[config.mk]
export PLATFORM = asap7
export DESIGN_NAME = multicycle_control_flat
export DESIGN_NICKNAME = d
export VERILOG_FILES = /design/src/rtl/multicycle_control_pkg.sv /design/src/rtl/multicycle_control_if.sv /design/src/rtl/multicycle_control_alu_decode.sv /design/src/rtl/multicycle_control.sv /design/src/flat_wrapper.sv
export SDC_FILE = /design/constraint.sdc
export NUM_CORES = 1
export LEC_CHECK = 0
export BUFFER_PORTS_ARGS = -buffer_cell BUFx2_ASAP7_75t_R
export CAP_MARGIN = 30
export CORE_ASPECT_RATIO = 0.9
export CORE_MARGIN = 0.5
export CORE_UTILIZATION = 53
export CORNER = BC
export DETAILED_ROUTE_END_ITERATION = 6
export GPL_ROUTABILITY_DRIVEN = 1
export GPL_TIMING_DRIVEN = 0
export PLACE_DENSITY = 0.86
export SYNTH_ARGS = -nofsm -noshare
export SYNTH_HDL_FRONTEND = slang
export SYNTH_SLANG_ARGS = --single-unit
[constraint.sdc]
# times in ps, capacitances in fF
create_clock -name clk -period 380 [get_ports clk]
set_clock_uncertainty 10 [all_clocks]
set_input_delay 76 -clock clk [delete_from_list [all_inputs] [get_ports clk]]
set_output_delay 76 -clock clk [all_outputs]
set_load 5 [all_outputs]
[src/rtl/multicycle_control_pkg.sv]
// Shared types and constants for the multi-cycle MIPS control unit:
// FSM states, opcode/funct values, ALU operation codes, mux encodings
// and the R-type funct -> ALU operation table.
package mc_ctrl_pkg;

  typedef enum logic [2:0] {
    S_FETCH  = 3'd0,
    S_DECODE = 3'd1,
    S_EXEC   = 3'd2,
    S_MEM    = 3'd3,
    S_WB     = 3'd4,
    S_HALT   = 3'd5,
    S_FAULT  = 3'd6
  } state_e;

  // Opcodes (IR[31:26])
  localparam logic [5:0] OP_RTYPE = 6'b000000;
  localparam logic [5:0] OP_J     = 6'b000010;
  localparam logic [5:0] OP_JAL   = 6'b000011;
  localparam logic [5:0] OP_BEQ   = 6'b000100;
  localparam logic [5:0] OP_BNE   = 6'b000101;
  localparam logic [5:0] OP_ADDI  = 6'b001000;
  localparam logic [5:0] OP_SLTI  = 6'b001010;
  localparam logic [5:0] OP_ANDI  = 6'b001100;
  localparam logic [5:0] OP_ORI   = 6'b001101;
  localparam logic [5:0] OP_XORI  = 6'b001110;
  localparam logic [5:0] OP_LUI   = 6'b001111;
  localparam logic [5:0] OP_LW    = 6'b100011;
  localparam logic [5:0] OP_SW    = 6'b101011;

  // R-type function codes (IR[5:0])
  localparam logic [5:0] FN_SLL     = 6'b000000;
  localparam logic [5:0] FN_SRL     = 6'b000010;
  localparam logic [5:0] FN_SRA     = 6'b000011;
  localparam logic [5:0] FN_JR      = 6'b001000;
  localparam logic [5:0] FN_SYSCALL = 6'b001100;
  localparam logic [5:0] FN_ADD     = 6'b100000;
  localparam logic [5:0] FN_ADDU    = 6'b100001;
  localparam logic [5:0] FN_SUB     = 6'b100010;
  localparam logic [5:0] FN_SUBU    = 6'b100011;
  localparam logic [5:0] FN_AND     = 6'b100100;
  localparam logic [5:0] FN_OR      = 6'b100101;
  localparam logic [5:0] FN_XOR     = 6'b100110;
  localparam logic [5:0] FN_NOR     = 6'b100111;
  localparam logic [5:0] FN_SLT     = 6'b101010;

  typedef enum logic [3:0] {
    ALU_ADD = 4'd0,
    ALU_SUB = 4'd1,
    ALU_AND = 4'd2,
    ALU_OR  = 4'd3,
    ALU_XOR = 4'd4,
    ALU_NOR = 4'd5,
    ALU_SLT = 4'd6,
    ALU_SLL = 4'd7,
    ALU_SRL = 4'd8,
    ALU_SRA = 4'd9,
    ALU_LUI = 4'd10
  } alu_op_e;

  typedef enum logic [1:0] {
    PC_ALU    = 2'b00,  // ALU result (PC+4)
    PC_ALUOUT = 2'b01,  // registered branch target
    PC_JUMP   = 2'b10,  // {PC[31:28], target, 2'b00}
    PC_RS     = 2'b11   // register rs (jr)
  } pc_src_e;

  typedef enum logic [1:0] {
    SRCB_RT     = 2'b00,
    SRCB_FOUR   = 2'b01,
    SRCB_IMM    = 2'b10,
    SRCB_IMM_SH = 2'b11
  } alu_src_b_e;

  // Full set of datapath control strobes, assembled in one place per state.
  typedef struct packed {
    logic       pc_write;
    logic       pc_write_cond;
    logic       bne_or_beq;
    pc_src_e    pc_src;
    logic       ir_write;
    logic       iord;
    logic       mem_read;
    logic       mem_write;
    logic       reg_write;
    logic       reg_dst;
    logic       mem_to_reg;
    logic       is_jal;
    logic       alu_src_a;
    alu_src_b_e alu_src_b;
    logic       zero_extend;
    alu_op_e    alu_op;
  } ctrl_t;

  typedef struct packed {
    logic    valid;
    alu_op_e op;
  } funct_entry_t;

  // R-type funct -> ALU operation; jr/syscall are not ALU ops and are absent.
  function automatic funct_entry_t funct_to_alu(input logic [5:0] funct);
    funct_entry_t e;
    e.valid = 1'b1;
    e.op    = ALU_ADD;
    case (funct)
      FN_ADD, FN_ADDU: e.op = ALU_ADD;
      FN_SUB, FN_SUBU: e.op = ALU_SUB;
      FN_AND:          e.op = ALU_AND;
      FN_OR:           e.op = ALU_OR;
      FN_XOR:          e.op = ALU_XOR;
      FN_NOR:          e.op = ALU_NOR;
      FN_SLT:          e.op = ALU_SLT;
      FN_SLL:          e.op = ALU_SLL;
      FN_SRL:          e.op = ALU_SRL;
      FN_SRA:          e.op = ALU_SRA;
      default:         e.valid = 1'b0;
    endcase
    return e;
  endfunction

endpackage

[src/rtl/multicycle_control_if.sv]
// Bundle between the control unit and the datapath: instruction fields and
// memory/register-file status in, control strobes and status out.
interface multicycle_control_if #(
  parameter int CNT_W   = 32,
  parameter int ALUOP_W = 4
);
  logic [5:0]         op;
  logic [5:0]         funct;
  logic               mem_ready;
  logic               syscall_exit;

  logic               pc_write;
  logic               pc_write_cond;
  logic               bne_or_beq;
  logic [1:0]         pc_src;
  logic               ir_write;
  logic               iord;
  logic               mem_read;
  logic               mem_write;
  logic               reg_write;
  logic               reg_dst;
  logic               mem_to_reg;
  logic               is_jal;
  logic               alu_src_a;
  logic [1:0]         alu_src_b;
  logic               zero_extend;
  logic [ALUOP_W-1:0] alu_op;
  logic               halted;
  logic               fault;
  logic [CNT_W-1:0]   instr_count;

  // Control unit side
  modport master (
    input  op, funct, mem_ready, syscall_exit,
    output pc_write, pc_write_cond, bne_or_beq, pc_src, ir_write, iord,
           mem_read, mem_write, reg_write, reg_dst, mem_to_reg, is_jal,
           alu_src_a, alu_src_b, zero_extend, alu_op, halted, fault,
           instr_count
  );

  // Datapath side
  modport slave (
    output op, funct, mem_ready, syscall_exit,
    input  pc_write, pc_write_cond, bne_or_beq, pc_src, ir_write, iord,
           mem_read, mem_write, reg_write, reg_dst, mem_to_reg, is_jal,
           alu_src_a, alu_src_b, zero_extend, alu_op, halted, fault,
           instr_count
  );
endinterface

[src/rtl/multicycle_control_alu_decode.sv]
// Combinational op/funct decode: ALU operation, immediate zero-extension and
// an illegal-instruction flag. Kept free of FSM state so a pipelined control
// can reuse it unchanged.
module mc_alu_decode
  import mc_ctrl_pkg::*;
(
  input  logic [5:0] op,
  input  logic [5:0] funct,
  output alu_op_e    alu_op,
  output logic       zero_extend,
  output logic       illegal
);

  funct_entry_t fe;

  // Classify the instruction and pick its ALU operation.
  always_comb begin
    // NOTE: every output gets a default before the case so no path leaves a
    // value unassigned, which would otherwise infer a latch.
    fe          = funct_to_alu(funct);
    alu_op      = ALU_ADD;
    zero_extend = 1'b0;
    illegal     = 1'b0;
    case (op)
      OP_RTYPE: begin
        if (fe.valid) alu_op = fe.op;
        else          illegal = !(funct == FN_JR || funct == FN_SYSCALL);
      end
      OP_J, OP_JAL, OP_LW, OP_SW, OP_ADDI: alu_op = ALU_ADD;
      OP_BEQ, OP_BNE: alu_op = ALU_SUB;
      OP_SLTI:        alu_op = ALU_SLT;
      OP_ANDI: begin alu_op = ALU_AND; zero_extend = 1'b1; end
      OP_ORI:  begin alu_op = ALU_OR;  zero_extend = 1'b1; end
      OP_XORI: begin alu_op = ALU_XOR; zero_extend = 1'b1; end
      OP_LUI:         alu_op = ALU_LUI;
      default:        illegal = 1'b1;
    endcase
  end

endmodule

[src/rtl/multicycle_control.sv]
// Multi-cycle MIPS control FSM: FETCH/DECODE/EXEC/MEM/WB over a shared
// ready-handshaked memory port, with memory wait timeout, sticky HALT on the
// exit syscall, sticky FAULT on illegal instructions, and a saturating
// retired-instruction counter.
module multicycle_control
  import mc_ctrl_pkg::*;
#(
  parameter int MEM_WAIT_MAX = 15,
  parameter int CNT_W        = 32,
  parameter int ALUOP_W      = 4
) (
  input logic                 clk,
  input logic                 rst,
  multicycle_control_if.master bus
);

  localparam int WAIT_W = (MEM_WAIT_MAX > 0) ? $clog2(MEM_WAIT_MAX + 1) : 1;

  state_e            state_q, state_d;
  logic [WAIT_W-1:0] wait_q;
  logic [CNT_W-1:0]  cnt_q;
  logic              halted_q, fault_q;
  ctrl_t             c;

  alu_op_e dec_alu_op;
  logic    dec_zext, dec_illegal;

  mc_alu_decode u_alu_decode (
    .op         (bus.op),
    .funct      (bus.funct),
    .alu_op     (dec_alu_op),
    .zero_extend(dec_zext),
    .illegal    (dec_illegal)
  );

  logic is_rtype, is_jr, is_sys, is_jump, is_lw, is_sw, is_branch;
  logic mem_req, timeout, retire;

  assign is_rtype  = (bus.op == OP_RTYPE);
  assign is_jr     = is_rtype && (bus.funct == FN_JR);
  assign is_sys    = is_rtype && (bus.funct == FN_SYSCALL);
  assign is_jump   = (bus.op == OP_J) || (bus.op == OP_JAL);
  assign is_lw     = (bus.op == OP_LW);
  assign is_sw     = (bus.op == OP_SW);
  assign is_branch = (bus.op == OP_BEQ) || (bus.op == OP_BNE);

  // A request is outstanding in FETCH and MEM; ready is ignored elsewhere.
  assign mem_req = (state_q == S_FETCH) || (state_q == S_MEM);
  // Ready in the limit cycle still completes the request.
  assign timeout = (MEM_WAIT_MAX != 0) && mem_req && !bus.mem_ready &&
                   (wait_q == WAIT_W'(MEM_WAIT_MAX));
  // Completed instructions return to FETCH; the exit syscall retires into HALT.
  assign retire  = ((state_d == S_FETCH) &&
                    (state_q inside {S_DECODE, S_EXEC, S_MEM, S_WB})) ||
                   ((state_d == S_HALT) && (state_q != S_HALT));

  // State register.
  always_ff @(posedge clk) begin
    // NOTE: sequential state uses non-blocking assignments so every register
    // samples pre-edge values regardless of block ordering.
    if (rst) state_q <= S_FETCH;
    else     state_q <= state_d;
  end

  // Next-state selection.
  always_comb begin
    state_d = state_q;
    case (state_q)
      S_FETCH: begin
        if (timeout)            state_d = S_FAULT;
        else if (bus.mem_ready) state_d = S_DECODE;
      end
      S_DECODE: begin
        if (dec_illegal)          state_d = S_FAULT;
        else if (is_jump || is_jr) state_d = S_FETCH;
        else if (is_sys)          state_d = bus.syscall_exit ? S_HALT : S_FETCH;
        else                      state_d = S_EXEC;
      end
      S_EXEC: begin
        if (is_lw || is_sw)  state_d = S_MEM;
        else if (is_branch)  state_d = S_FETCH;
        else                 state_d = S_WB;
      end
      S_MEM: begin
        if (timeout)            state_d = S_FAULT;
        else if (bus.mem_ready) state_d = is_lw ? S_WB : S_FETCH;
      end
      S_WB:    state_d = S_FETCH;
      S_HALT:  state_d = S_HALT;
      S_FAULT: state_d = S_FAULT;
      default: state_d = S_FAULT;
    endcase
  end

  // Memory wait-state counter: counts stalled request cycles, clears on ready.
  always_ff @(posedge clk) begin
    if (rst || !mem_req || bus.mem_ready || (MEM_WAIT_MAX == 0)) wait_q <= '0;
    else if (!timeout)                                           wait_q <= wait_q + WAIT_W'(1);
  end

  // Retire counter and sticky halt/fault flags.
  always_ff @(posedge clk) begin
    if (rst) begin
      cnt_q    <= '0;
      halted_q <= 1'b0;
      fault_q  <= 1'b0;
    end else begin
      if (retire && (cnt_q != '1)) cnt_q <= cnt_q + CNT_W'(1);
      if (state_d == S_HALT)       halted_q <= 1'b1;
      if (state_d == S_FAULT)      fault_q  <= 1'b1;
    end
  end

  // Control strobes decoded from state and instruction fields.
  always_comb begin
    c = '0;
    case (state_q)
      S_FETCH: begin
        c.mem_read = 1'b1;
        if (bus.mem_ready) begin
          c.ir_write  = 1'b1;
          c.pc_write  = 1'b1;
          c.pc_src    = PC_ALU;
          c.alu_src_b = SRCB_FOUR;
          c.alu_op    = ALU_ADD;
        end
      end
      S_DECODE: begin
        c.alu_src_b = SRCB_IMM_SH;
        c.alu_op    = ALU_ADD;
        if (is_jump) begin
          c.pc_write = 1'b1;
          c.pc_src   = PC_JUMP;
          if (bus.op == OP_JAL) begin
            c.reg_write = 1'b1;
            c.is_jal    = 1'b1;
          end
        end else if (is_jr) begin
          c.pc_write = 1'b1;
          c.pc_src   = PC_RS;
        end
      end
      S_EXEC: begin
        c.alu_src_a = 1'b1;
        if (is_rtype) begin
          c.alu_src_b = SRCB_RT;
          c.alu_op    = dec_alu_op;
        end else if (is_lw || is_sw) begin
          c.alu_src_b = SRCB_IMM;
          c.alu_op    = ALU_ADD;
        end else if (is_branch) begin
          c.alu_src_b     = SRCB_RT;
          c.alu_op        = ALU_SUB;
          c.pc_write_cond = 1'b1;
          c.pc_src        = PC_ALUOUT;
          c.bne_or_beq    = bus.op[0];
        end else begin
          c.alu_src_b   = SRCB_IMM;
          c.alu_op      = dec_alu_op;
          c.zero_extend = dec_zext;
        end
      end
      S_MEM: begin
        c.iord      = 1'b1;
        c.mem_read  = is_lw;
        c.mem_write = is_sw;
      end
      S_WB: begin
        c.reg_write  = 1'b1;
        c.reg_dst    = is_rtype;
        c.mem_to_reg = is_lw;
      end
      default: c = '0;
    endcase
    if (rst) c = '0;
  end

  assign bus.pc_write      = c.pc_write;
  assign bus.pc_write_cond = c.pc_write_cond;
  assign bus.bne_or_beq    = c.bne_or_beq;
  assign bus.pc_src        = c.pc_src;
  assign bus.ir_write      = c.ir_write;
  assign bus.iord          = c.iord;
  assign bus.mem_read      = c.mem_read;
  assign bus.mem_write     = c.mem_write;
  assign bus.reg_write     = c.reg_write;
  assign bus.reg_dst       = c.reg_dst;
  assign bus.mem_to_reg    = c.mem_to_reg;
  assign bus.is_jal        = c.is_jal;
  assign bus.alu_src_a     = c.alu_src_a;
  assign bus.alu_src_b     = c.alu_src_b;
  assign bus.zero_extend   = c.zero_extend;
  assign bus.alu_op        = ALUOP_W'(c.alu_op);
  assign bus.halted        = halted_q && !rst;
  assign bus.fault         = fault_q && !rst;
  assign bus.instr_count   = rst ? '0 : cnt_q;

endmodule

[src/flat_wrapper.sv]
// flat-port wrapper written by rule: the top's interface ports become plain ports
module multicycle_control_flat import mc_ctrl_pkg::*;
#(
  parameter int MEM_WAIT_MAX = 15,
  parameter int CNT_W        = 32,
  parameter int ALUOP_W      = 4
)
  (clk, rst, bus_op, bus_funct, bus_mem_ready, bus_syscall_exit, bus_pc_write, bus_pc_write_cond, bus_bne_or_beq, bus_pc_src, bus_ir_write, bus_iord, bus_mem_read, bus_mem_write, bus_reg_write, bus_reg_dst, bus_mem_to_reg, bus_is_jal, bus_alu_src_a, bus_alu_src_b, bus_zero_extend, bus_alu_op, bus_halted, bus_fault, bus_instr_count);
  multicycle_control_if #(.CNT_W(CNT_W), .ALUOP_W(ALUOP_W)) bus_i ();
  input logic clk;
  input logic rst;
  input wire logic [$bits(bus_i.op)-1:0] bus_op;
  input wire logic [$bits(bus_i.funct)-1:0] bus_funct;
  input wire logic [$bits(bus_i.mem_ready)-1:0] bus_mem_ready;
  input wire logic [$bits(bus_i.syscall_exit)-1:0] bus_syscall_exit;
  output wire logic [$bits(bus_i.pc_write)-1:0] bus_pc_write;
  output wire logic [$bits(bus_i.pc_write_cond)-1:0] bus_pc_write_cond;
  output wire logic [$bits(bus_i.bne_or_beq)-1:0] bus_bne_or_beq;
  output wire logic [$bits(bus_i.pc_src)-1:0] bus_pc_src;
  output wire logic [$bits(bus_i.ir_write)-1:0] bus_ir_write;
  output wire logic [$bits(bus_i.iord)-1:0] bus_iord;
  output wire logic [$bits(bus_i.mem_read)-1:0] bus_mem_read;
  output wire logic [$bits(bus_i.mem_write)-1:0] bus_mem_write;
  output wire logic [$bits(bus_i.reg_write)-1:0] bus_reg_write;
  output wire logic [$bits(bus_i.reg_dst)-1:0] bus_reg_dst;
  output wire logic [$bits(bus_i.mem_to_reg)-1:0] bus_mem_to_reg;
  output wire logic [$bits(bus_i.is_jal)-1:0] bus_is_jal;
  output wire logic [$bits(bus_i.alu_src_a)-1:0] bus_alu_src_a;
  output wire logic [$bits(bus_i.alu_src_b)-1:0] bus_alu_src_b;
  output wire logic [$bits(bus_i.zero_extend)-1:0] bus_zero_extend;
  output wire logic [$bits(bus_i.alu_op)-1:0] bus_alu_op;
  output wire logic [$bits(bus_i.halted)-1:0] bus_halted;
  output wire logic [$bits(bus_i.fault)-1:0] bus_fault;
  output wire logic [$bits(bus_i.instr_count)-1:0] bus_instr_count;
  assign bus_i.op = bus_op;
  assign bus_i.funct = bus_funct;
  assign bus_i.mem_ready = bus_mem_ready;
  assign bus_i.syscall_exit = bus_syscall_exit;
  assign bus_pc_write = bus_i.pc_write;
  assign bus_pc_write_cond = bus_i.pc_write_cond;
  assign bus_bne_or_beq = bus_i.bne_or_beq;
  assign bus_pc_src = bus_i.pc_src;
  assign bus_ir_write = bus_i.ir_write;
  assign bus_iord = bus_i.iord;
  assign bus_mem_read = bus_i.mem_read;
  assign bus_mem_write = bus_i.mem_write;
  assign bus_reg_write = bus_i.reg_write;
  assign bus_reg_dst = bus_i.reg_dst;
  assign bus_mem_to_reg = bus_i.mem_to_reg;
  assign bus_is_jal = bus_i.is_jal;
  assign bus_alu_src_a = bus_i.alu_src_a;
  assign bus_alu_src_b = bus_i.alu_src_b;
  assign bus_zero_extend = bus_i.zero_extend;
  assign bus_alu_op = bus_i.alu_op;
  assign bus_halted = bus_i.halted;
  assign bus_fault = bus_i.fault;
  assign bus_instr_count = bus_i.instr_count;
  multicycle_control #(.MEM_WAIT_MAX(MEM_WAIT_MAX), .CNT_W(CNT_W), .ALUOP_W(ALUOP_W)) u_core (.clk(clk), .rst(rst), .bus(bus_i));
endmodule
==> impl_results.md, run 1 <==
* Sinks on Clock Net at 41
* Required time worst endpoint at 294 ps
* Hold_sp: u_core.fault_q$_SDFFE_PP0P_
* I/O Buffers at 65
* Worst-path maximum fanout at 10
* Setup-failing EPs final at 0
* CTS Buf Count at 5
* Post-cts resize count at 0
* Max IR drop VDD at 3.48 mV
* Most frequent cells in the layout: BUFx2, NOR2x1, DFFHQNx1, INVx1
* Register area share after synthesis at 27.7%
* Yosys warnings at 1
* Hold_ws at 28.1 ps
* Die ar. at 101 um2
* Peak Freq at 2930 MHz
* Worst Path Arrival at 256 ps
* DRT Pass-1 Iters at 4
* Die W at 10.5 um
* R2r setup slk at 62 ps
* Status: finished clean
* Via-to-Cell Ratio at 7.55
* Hold Crit Depth at 1
* Global-route wire length before repair at 1.44 mm
* Starting DRT DRC Count at 129
* Leak at 0.0323 uW
* Netlist cell types at 32
* Final Max Tran Viols at 0
* Syn_nets at 390
* Reg-to-Reg End: u_core.cnt_q[29]$_SDFFE_PP0P_
* Area Growth Syn to Fin at 17.5%
* Worst-path clk slew at 28 ps
* Tightest Pin Transition at 47.5 ps
* Synth Register Bits at 41
* H-tree depth at 2
* Final Hold Vio Count at 0
* Fin cells at 509
* Crit path kind: in2out
* R2r worst-path depth at 8
* Ports at 71
* Final setup margin at 38.4 ps
* Initial Utilization at 54.6%
* Post-Syn Area at 43.2 um2
* Max Used Layer: M5
* Core box area at 79.1 um2
* Worst-skew pair later-pin latency at 41 ps
* # Post-CTS Setup Buffers at 0
* Largest net degree at the start of global routing at 14
* Max-capacitance violation count at 0
* CTS Hold Buffers Added at 0
* Minimum clock period at 342 ps
* Total Wirelength at 899 um
* Post-DRT Antenna Nets at 0
* Die Ht at 9.56 um
* Final Cycle Share at 89.9%
* Fraction of layout cells with a size suffix above 1 at 40.9%
* Worst hold path class: reg2reg
* Most common cell after layout, fill and taps aside: BUFx2
* CTS Buffer Depth at 2
* Placed cells at 501
* Nets@finish at 462
* Critical Path Sink Type: primary output
* Total grt overflow at 0
* Slew margin rel. at 85.2%
* M2 WL at 336 um
* Detail Route M4 WL at 97 um
* Sum of negative setup slack at 0 ps
* Average wire per standard cell at 1.77 um
* Crit. Startpoint: bus_op[3]
* Gpl congestion at 0.573
* HPWL after DPL at 695 um
* Crit path launch type: input port
* Vias in the first global route at 3312
* RSZ-0062 raised after global routing: no
* Vias at 3842
* Num rows at 31
* DRC viols at 0
* Pre-CTS setup slack at 41.1 ps
* Layout Utilization at 64.1%
* Worst reg2reg startpoint: u_core.cnt_q[1]$_SDFFE_PP0P_
* WL M3 at 432 um
* Mean Syn Cell Area at 0.115 um2
* CTS root buf: BUFx2
* TritonCTS clock tree: built
* # diodes at 0
* Synth Instances at 374
* Hold Path End: u_core.fault_q$_SDFFE_PP0P_
* Global Route Usage Sum at 10.9%
* PD cells at 7950 nW/um2
* Fill cell count at 458
## power breakdown
| group | switching, uW | internal (uW) | leakage, uW |
|---|---|---|---|
| logic | 70.1 | 44.2 | 0.0247 |
| registers | 3.27 | 167 | 0.00675 |
| clock network | 57.4 | 60.7 | 0.000810 |
## flip-flops by register name, indices dropped and copies added, names as in the netlist
| register | count |
|---|---|
| u_core.cnt_q | 32 |
| u_core.halted_q | 1 |
| u_core.wait_q | 4 |
| u_core.state_q | 3 |
| u_core.fault_q | 1 |
## critical path, stage by stage
cell	delay, ps
BUFx2	20
OR4x1	40
OR4x1	40
OR3x1	29
AOI21x1	12
OR2x2	16
BUFx2	18
## worst max path at each step
stage	to	slack [ps]	cells after the start
3_3_place_gp	bus_pc_write	41	7
4_1_cts	bus_pc_write	41	7
6_report	bus_pc_write	38	7
2_1_floorplan	bus_pc_write	48	6
5_1_grt	bus_alu_op[2]	32	8
3_5_place_dp	bus_pc_write	41	7
## Yosys cell counts
cell	instances	share of area (%)
OA21x2	17	4.0
AND2x2	15	3.0
XNOR2x2	4	1.5
OR3x2	1	0.24
OA31x2	1	0.51
OA22x2	1	0.34
AO32x1	3	0.81
AO21x1	12	2.4
XOR2x2	1	0.37
INVx1	34	3.4
AND3x1	20	4.1
OR5x1	7	1.9
OR3x1	29	5.9
NOR2x1	47	9.5
AND5x1	2	0.54
AOI211x1	1	0.41
OAI22x1	2	0.68
OR4x2	1	0.27
DFFHQNx1	41	28
OAI21x1	23	6.2
BUFx6f	3	1.0
AND4x1	6	1.4
BUFx3	1	0.20
AOI21x1	5	1.4
OA33x2	1	0.34
OR4x1	15	3.5
NAND2x1	13	2.6
OR2x2	14	2.8
BUFx2	21	3.5
OA211x2	29	7.8
NOR3x1	2	0.74
NAND3x1	2	0.74
## cell families after synthesis
logic type / share of synthesized area (%)
and+or+nand+nor: 37.3
xor gates and xnor gates: 1.86
buffers and inverters: 8.20
DFF: 27.7
AOI/OAI and AO/OA: 24.9
## stage by stage
stage | power [uW] | area (um2)
2_1_floorplan | 272 | 43.2
3_3_place_gp | 290 | 49.7
3_5_place_dp | 291 | 49.7
4_1_cts | 403 | 50.7
5_1_grt | 411 | 50.7
6_report | 403 | 50.7
## area by class of cell
| cell class | instances | area, um2 | area share [%] |
|---|---|---|---|
| buffer | 25 | 2.06 | 4.05 |
| sequential | 41 | 12.0 | 23.6 |
| inverter | 34 | 1.49 | 2.93 |
| tap | 62 | 1.81 | 3.56 |
| clock buffer | 7 | 0.919 | 1.81 |
| clock inverter | 1 | 0.0729 | 0.144 |
| multi-input combinational | 274 | 27.7 | 54.6 |
| timing repair buffer | 65 | 4.74 | 9.34 |
## metal layers
metal  GRT usage [%]  up-vias
M6                 0        0
M2              25.9     1994
M7                 0        -
M1                 -     1469
M5              3.11        0
M4              2.43       60
M3              21.3      319
(Power assumes the default switching activity.)
==> run 2: changes to the inputs <==
ABC_AREA = 1   (was unset)
MAX_ROUTING_LAYER = M5   (was unset)
PLACE_DENSITY = 0.84   (was 0.86)
==> run 2 against run 1 <==
Net effect: critical path type unchanged; power rose by 56%; non-clock buffer count decreased by 5; global-route usage is 2.3 points higher; final cell count is 22% higher.
==> impl_results.md, run 2 <==
* Post-Syn Area at 54.4 um2 (was 43.2 um2)
* Most common cell after layout, fill and taps aside: NOR2x1 (was BUFx2)
* H-tree depth at 2 (unchanged)
* HPWL after DPL at 814 um (was 695 um)
* Number of flip-flops in the largest register at 32 (unchanged)
* Sum of negative setup slack at 0 ps (unchanged)
* Final Max Tran Viols at 0 (unchanged)
* Via-to-Cell Ratio at 6.37 (was 7.55)
* Die ar. at 124 um2 (was 101 um2)
* Fill cell count at 535 (was 458)
* Mean Syn Cell Area at 0.114 um2 (was 0.115 um2)
* Simple-Gate Fraction of Synth Area at 46.3% (was 37.3%)
* Starting DRT DRC Count at 55 (was 129)
* Worst-path clk slew at 18 ps (was 28 ps)
* RSZ-0062 raised after global routing: no (unchanged)
* Netlist cell types at 34 (was 32)
* Worst Path Arrival at 255 ps (was 256 ps)
* Nets@finish at 565 (was 462)
* DRT Pass-1 Iters at 2 (was 4)
* Setup-failing EPs final at 0 (unchanged)
* Final Cycle Share at 89.8% (was 89.9%)
* Post-DRT Antenna Nets at 0 (unchanged)
* R2r worst-path depth at 11 (was 8)
* Max-capacitance violation count at 0 (unchanged)
* Pwr Total at 628 uW (was 403 uW)
* Required time worst endpoint at 294 ps (about the same)
* Minimum clock period at 341 ps (was 342 ps)
* Final setup margin at 38.9 ps (was 38.4 ps)
* Num rows at 35 (was 31)
* I/O Buffers at 66 (was 65)
* Hold Path End: u_core.wait_q[0]$_SDFFE_PP0N_ (was u_core.fault_q$_SDFFE_PP0P_)
* R2r setup slk at 92 ps (was 62 ps)
* Critical path's most frequent cell: BUFx2
* Max IR drop VDD at 4.15 mV (was 3.48 mV)
* Top reg by flops: u_core.cnt_q (unchanged)
* Hold Crit Depth at 1 (unchanged)
* Global Route Usage Sum at 13.2% (was 10.9%)
* Synth top area share at 22.0% (was 27.7%)
* CTS root buf: BUFx4 (was BUFx2)
* Compound-Gate Fraction of Synth Area at 17.0% (was 24.9%)
* Critical Path Sink Type: primary output (unchanged)
* Status: finished clean (unchanged)
* Average wire per standard cell at 1.61 um (was 1.77 um)
* Worst-path maximum fanout at 10 (unchanged)
* PD cells at 10100 nW/um2 (was 7950 nW/um2)
* Total Wirelength at 1.00 mm (was 899 um)
* Synth area leaders: DFFHQNx1, NOR2x1, AOI21x1, NAND2x1, INVx1 (was DFFHQNx1, NOR2x1, OA211x2, OAI21x1, OR3x1)
* CTS Buf Count at 5 (unchanged)
* Worst hold path class: reg2reg (unchanged)
* CTS Hold Buffers Added at 0 (unchanged)
* TritonCTS clock tree: built (unchanged)
* Worst reg2reg startpoint: u_core.cnt_q[0]$_SDFFE_PP0P_ (was u_core.cnt_q[1]$_SDFFE_PP0P_)
* Die W at 11.7 um (was 10.5 um)
* Slowest cell on the critical path: INVx1 (was OR4x1)
* Pre-CTS setup slack at 42.2 ps (was 41.1 ps)
* Post-cts resize count at 0 (unchanged)
* Gpl congestion at 0.567 (was 0.573)
* Vias at 3952 (was 3842)
* Global-route wire length before repair at 1.66 mm (was 1.44 mm)
* Most frequent cell after synthesis: NOR2x1 (unchanged)
* Ys flop type: DFFHQNx1 (unchanged)
* Initial Utilization at 54.2% (was 54.6%)
* Area Growth Syn to Fin at 14.7% (was 17.5%)
* Layout Utilization at 62.1% (was 64.1%)
* Biggest regs: u_core.cnt_q: 32 flops, u_core.wait_q: 4 flops, u_core.state_q: 3 flops (unchanged)
* Register area share after synthesis at 22.0% (was 27.7%)
* Total grt overflow at 0 (unchanged)
* Hold_sp: u_core.wait_q[0]$_SDFFE_PP0N_ (was u_core.fault_q$_SDFFE_PP0P_)
* Die Ht at 10.6 um (was 9.56 um)
* Vias in the first global route at 3830 (was 3312)
* Crit path launch type: input port (unchanged)
* Reg-to-Reg End: u_core.cnt_q[13]$_SDFFE_PP0P_ (was u_core.cnt_q[29]$_SDFFE_PP0P_)
* Ports at 71 (unchanged)
* Syn_nets at 492 (was 390)
* # diodes at 0 (unchanged)
* Top cell type by total area after synthesis: DFFHQNx1 (unchanged)
* Slew margin rel. at 73.2% (was 85.2%)
* Worst-skew pair later-pin latency at 43 ps (was 41 ps)
* Synth top cells by count: NOR2x1, INVx1, AOI21x1 (was NOR2x1, DFFHQNx1, INVx1)
* Peak Freq at 2930 MHz (about the same)
* CTS Buffer Depth at 2 (unchanged)
* Core box area at 101 um2 (was 79.1 um2)
* Largest net degree at the start of global routing at 14 (unchanged)
* Tightest Pin Transition at 85.8 ps (was 47.5 ps)
* Synth Instances at 476 (was 374)
* # Post-CTS Setup Buffers at 0 (unchanged)
* Post-synthesis adder-cell area fraction at 0% (unchanged)
* DRC viols at 0 (unchanged)
* Most frequent cells in the layout: NOR2x1, BUFx2, INVx1, AOI21x1 (was BUFx2, NOR2x1, DFFHQNx1, INVx1)
* Hold_ws at 39.0 ps (was 28.1 ps)
* Final Hold Vio Count at 0 (unchanged)
* Leak at 0.0386 uW (was 0.0323 uW)
* Synth Register Bits at 41 (unchanged)
* Sinks on Clock Net at 41 (unchanged)
* Crit path cell chain: BUFx2 > INVx1 > AND3x1 > BUFx2 > OAI21x1 > NOR2x1 > OA21x2 > BUFx2 (was BUFx2 > OR4x1 > OR4x1 > OR3x1 > AOI21x1 > OR2x2 > BUFx2)
* Crit path largest cell delay at 46 ps (was 40 ps)
* Ys async rst share at 0% (unchanged)
* Crit path kind: in2out (unchanged)
* Fraction of layout cells with a size suffix above 1 at 30.4% (was 40.9%)
* Xor/xnor share of the synthesized area at 5.30% (was 1.86%)
* Largest family of logic cells by synthesized area: simple AND/OR/NAND/NOR gates (unchanged)
* Yosys warnings at 1 (unchanged)
[run 2: layout make-up]
cell class / count / area, um2 / area share [%]
Tap cell: 70 / 2.04 / 3.27
Sequential cell: 41 / 12.0 / 19.1
Clock inverter: 1 / 0.0729 / 0.117
Timing Repair Buffer: 66 / 4.81 / 7.71
Inverter: 72 / 3.19 / 5.11
Buffer: 19 / 1.94 / 3.11
Clock buffer: 7 / 1.06 / 1.70
Multi-Input combinational cell: 344 / 37.4 / 59.8
[run 2: layer usage]
layer / vias up / global-route usage (%) / wire length [um]
M6: 0 / - / 0
M5: 0 / 2.36 / 32
M7: - / - / 0
M3: 185 / 21.2 / 503
M4: 56 / 1.98 / 71
M2: 2079 / 23.3 / 393
M1: 1632 / - / -
[run 2: metrics by stage]
step                      area (um2)  instances
after floorplan                 54.4        476
after global placement          61.3        612
after detailed placement        61.3        612
after CTS                       62.4        620
after global routing            62.4        620
final                           62.4        620
[run 2: logic make-up after synthesis]
group | count (synthesis)
AOI/OAI and AO/OA | 82
xor gates and xnor gates | 18
buffers and inverters | 91
DFF | 41
and+or+nand+nor | 244
[run 2: critical path, delay by kind of cell]
kind	cells	cell delay (ps)
and+or+nand+nor	2	37
AOI/OAI and AO/OA	2	31
buffers and inverters	4	107
[run 2: worst max path at each step]
| stage | from | to | slack [ps] | cells past startpoint |
|---|---|---|---|---|
| 2_1_floorplan | rst | bus_pc_src[0] | 48 | 7 |
| 3_3_place_gp | rst | bus_alu_op[1] | 41 | 8 |
| 3_5_place_dp | rst | bus_alu_op[1] | 42 | 8 |
| 4_1_cts | rst | bus_alu_op[1] | 42 | 8 |
| 5_1_grt | rst | bus_bne_or_beq | 35 | 8 |
| 6_report | rst | bus_alu_op[1] | 39 | 8 |
[run 2: where the power goes]
part,internal (uW),switching [uW]
clock network,74.2,58.7
logic,98.5,170
registers,201,26.0
total,374,255
==> run 3: changes to the inputs <==
CELL_PAD_IN_SITES_DETAIL_PLACEMENT = 0   (was unset)
CELL_PAD_IN_SITES_GLOBAL_PLACEMENT = 2   (was unset)
CORE_UTILIZATION = 36   (was 53)
PLACE_DENSITY = 0.9   (was 0.84)
==> run 3 against run 2 <==
Net effect: worst hold slack lost 0.71 ps; first-iteration DRC count decreased by 7.3%; global-route usage decreased by 3.5 points; non-clock buffer count unchanged; via count increased by 0.33%; critical path depth unchanged; worst setup slack got worse by 2.6 ps; largest power group unchanged; flip-flop and latch count did not move.
==> impl_results.md, run 3 (synthesized netlist as in run 2, its figures left out) <==
* # Post-CTS Setup Buffers at 0 (unchanged)
* Total Wirelength at 1.04 mm (was 1.00 mm)
* Num rows at 43 (was 35)
* Fraction of layout cells with a size suffix above 1 at 30.4% (unchanged)
* Required time worst endpoint at 294 ps (about the same)
* Final Cycle Share at 90.5% (was 89.8%)
* CTS root buf: BUFx4 (unchanged)
* Post-DRT Antenna Nets at 0 (unchanged)
* Most common cell after layout, fill and taps aside: NOR2x1 (unchanged)
* Sinks on Clock Net at 41 (unchanged)
* PD cells at 10400 nW/um2 (was 10100 nW/um2)
* Register area at 12.0 um2 (unchanged)
* Die ar. at 177 um2 (was 124 um2)
* Fill cell count at 781 (was 535)
* Layout Utilization at 42.2% (was 62.1%)
* I/O Buffers at 66 (unchanged)
* DRT Pass-1 Iters at 4 (was 2)
* Core box area at 150 um2 (was 101 um2)
* RSZ-0062 raised after global routing: no (unchanged)
* Nets@finish at 565 (unchanged)
* Crit path cell chain: BUFx2 > INVx1 > AND3x1 > BUFx2 > NAND2x1 > NOR2x1 > AO21x1 > BUFx2 (was BUFx2 > INVx1 > AND3x1 > BUFx2 > OAI21x1 > NOR2x1 > OA21x2 > BUFx2)
* Worst Path Arrival at 258 ps (was 255 ps)
* WL M3 at 492 um (was 503 um)
* M2 WL at 458 um (was 393 um)
* Largest net degree at the start of global routing at 14 (unchanged)
* Average wire per standard cell at 1.64 um (was 1.61 um)
* Pwr Total at 656 uW (was 628 uW)
* Status: finished clean (unchanged)
* Top reg by flops: u_core.cnt_q (unchanged)
* Tightest Pin Transition at 84.5 ps (was 85.8 ps)
* Worst-path maximum fanout at 10 (unchanged)
* CTS Hold Buffers Added at 0 (unchanged)
* Area Growth Syn to Fin at 16.0% (was 14.7%)
* Die W at 14.0 um (was 11.7 um)
* Worst-skew pair later-pin latency at 43 ps (about the same)
* Setup-failing EPs final at 0 (unchanged)
* Minimum clock period at 344 ps (was 341 ps)
* Critical Path Sink Type: primary output (unchanged)
* Critical path's most frequent cell: BUFx2 (unchanged)
* Total grt overflow at 0 (unchanged)
* Slew margin rel. at 73.6% (was 73.2%)
* Biggest regs: u_core.cnt_q: 32 flops, u_core.wait_q: 4 flops, u_core.state_q: 3 flops (unchanged)
* Worst hold path class: reg2reg (unchanged)
* TritonCTS clock tree: built (unchanged)
* Global Route Usage Sum at 9.62% (was 13.2%)
* Sum of negative setup slack at 0 ps (unchanged)
* Global-route wire length before repair at 1.74 mm (was 1.66 mm)
* Slowest cell on the critical path: INVx1 (unchanged)
* Leak at 0.0389 uW (was 0.0386 uW)
* Crit path launch type: input port (unchanged)
* Vias in the first global route at 3836 (was 3830)
* Multi-input logic area at 37.4 um2 (unchanged)
* Initial Utilization at 36.3% (was 54.2%)
* Worst-path clk slew at 18 ps (about the same)
* Max-capacitance violation count at 0 (unchanged)
* Number of flip-flops in the largest register at 32 (unchanged)
* Post-cts resize count at 0 (unchanged)
* Crit path largest cell delay at 43 ps (was 46 ps)
* Final Max Tran Viols at 0 (unchanged)
* Gpl congestion at 0.605 (was 0.567)
* Crit path kind: in2out (unchanged)
* Via-to-Cell Ratio at 6.23 (was 6.37)
* CTS Buffer Depth at 2 (unchanged)
* HPWL after DPL at 842 um (was 814 um)
* Peak Freq at 2910 MHz (was 2930 MHz)
* Max IR drop VDD at 3.05 mV (was 4.15 mV)
* Ports at 71 (unchanged)
* Starting DRT DRC Count at 51 (was 55)
* H-tree depth at 2 (unchanged)
* DRC viols at 0 (unchanged)
* Vias at 3965 (was 3952)
* Detail Route M4 WL at 65 um (was 71 um)
* Final Hold Vio Count at 0 (unchanged)
* CTS Buf Count at 5 (unchanged)
* Most frequent cells in the layout: NOR2x1, BUFx2, INVx1, AOI21x1 (unchanged)
* Die Ht at 12.7 um (was 10.6 um)
* # diodes at 0 (unchanged)
-- run 3: changes by cell type in the layout (fill, tap and decap cells not counted), sizes merged --
cell,before,now
BUF,92,93
INV,73,72
-- run 3: power breakdown --
part	total, uW	switching, uW	internal (uW)
Clock	162	59.9	102
Sequential	227	25.8	201
Combinational	268	169	98.5
Total	656	255	401
-- run 3: final timing paths --
kind,end,start,cells after the start,slack [ps]
setup / recovery,bus_pc_src[0],rst,8,36
hold / removal,u_core.fault_q$_SDFFE_PP0P_,u_core.fault_q$_SDFFE_PP0P_,2,38
setup reg to reg,u_core.cnt_q[15]$_SDFFE_PP0P_,u_core.cnt_q[0]$_SDFFE_PP0P_,11,88
hold reg to reg,u_core.fault_q$_SDFFE_PP0P_,u_core.fault_q$_SDFFE_PP0P_,2,38
-- run 3: final cells by class --
type                    count  share of cell area [%]
clock buffers               8                    2.24
inverters                  72                    5.05
plain buffers              19                    3.07
multi-input cells         344                    59.1
flip-flops and latches     41                    18.9
repair buffers             66                    7.62
well taps                  86                    3.97
-- run 3: critical path: cells and delay by family --
| family | cells | cell delay, ps |
|---|---|---|
| compound gates | 1 | 18 |
| simple gates | 3 | 51 |
| buf+inv | 4 | 104 |
-- run 3: stage by stage --
stage / setup WS, ps / instances / hold slack, ps / instance area, um2
after global routing: 28.8 / 636 / 39.7 / 63.2
after floorplan: 48.3 / 476 / 37.2 / 54.4
after global placement: 38.3 / 628 / 38.1 / 61.8
after detailed placement: 36.3 / 628 / 38.2 / 61.8
final: 36.3 / 636 / 38.3 / 63.2
after CTS: 36.2 / 636 / 38.4 / 63.2
-- run 3: metal layers --
metal  global-route usage (%)  vias to the layer above  share of wire [%]
M1                          -                     1632                  -
M2                       18.3                     2108                 44
M3                       14.4                      179                 47
M4                       1.80                       46                6.2
M5                       1.52                        0                2.5
M6                          -                        0                  0
M7                          -                        -                  0
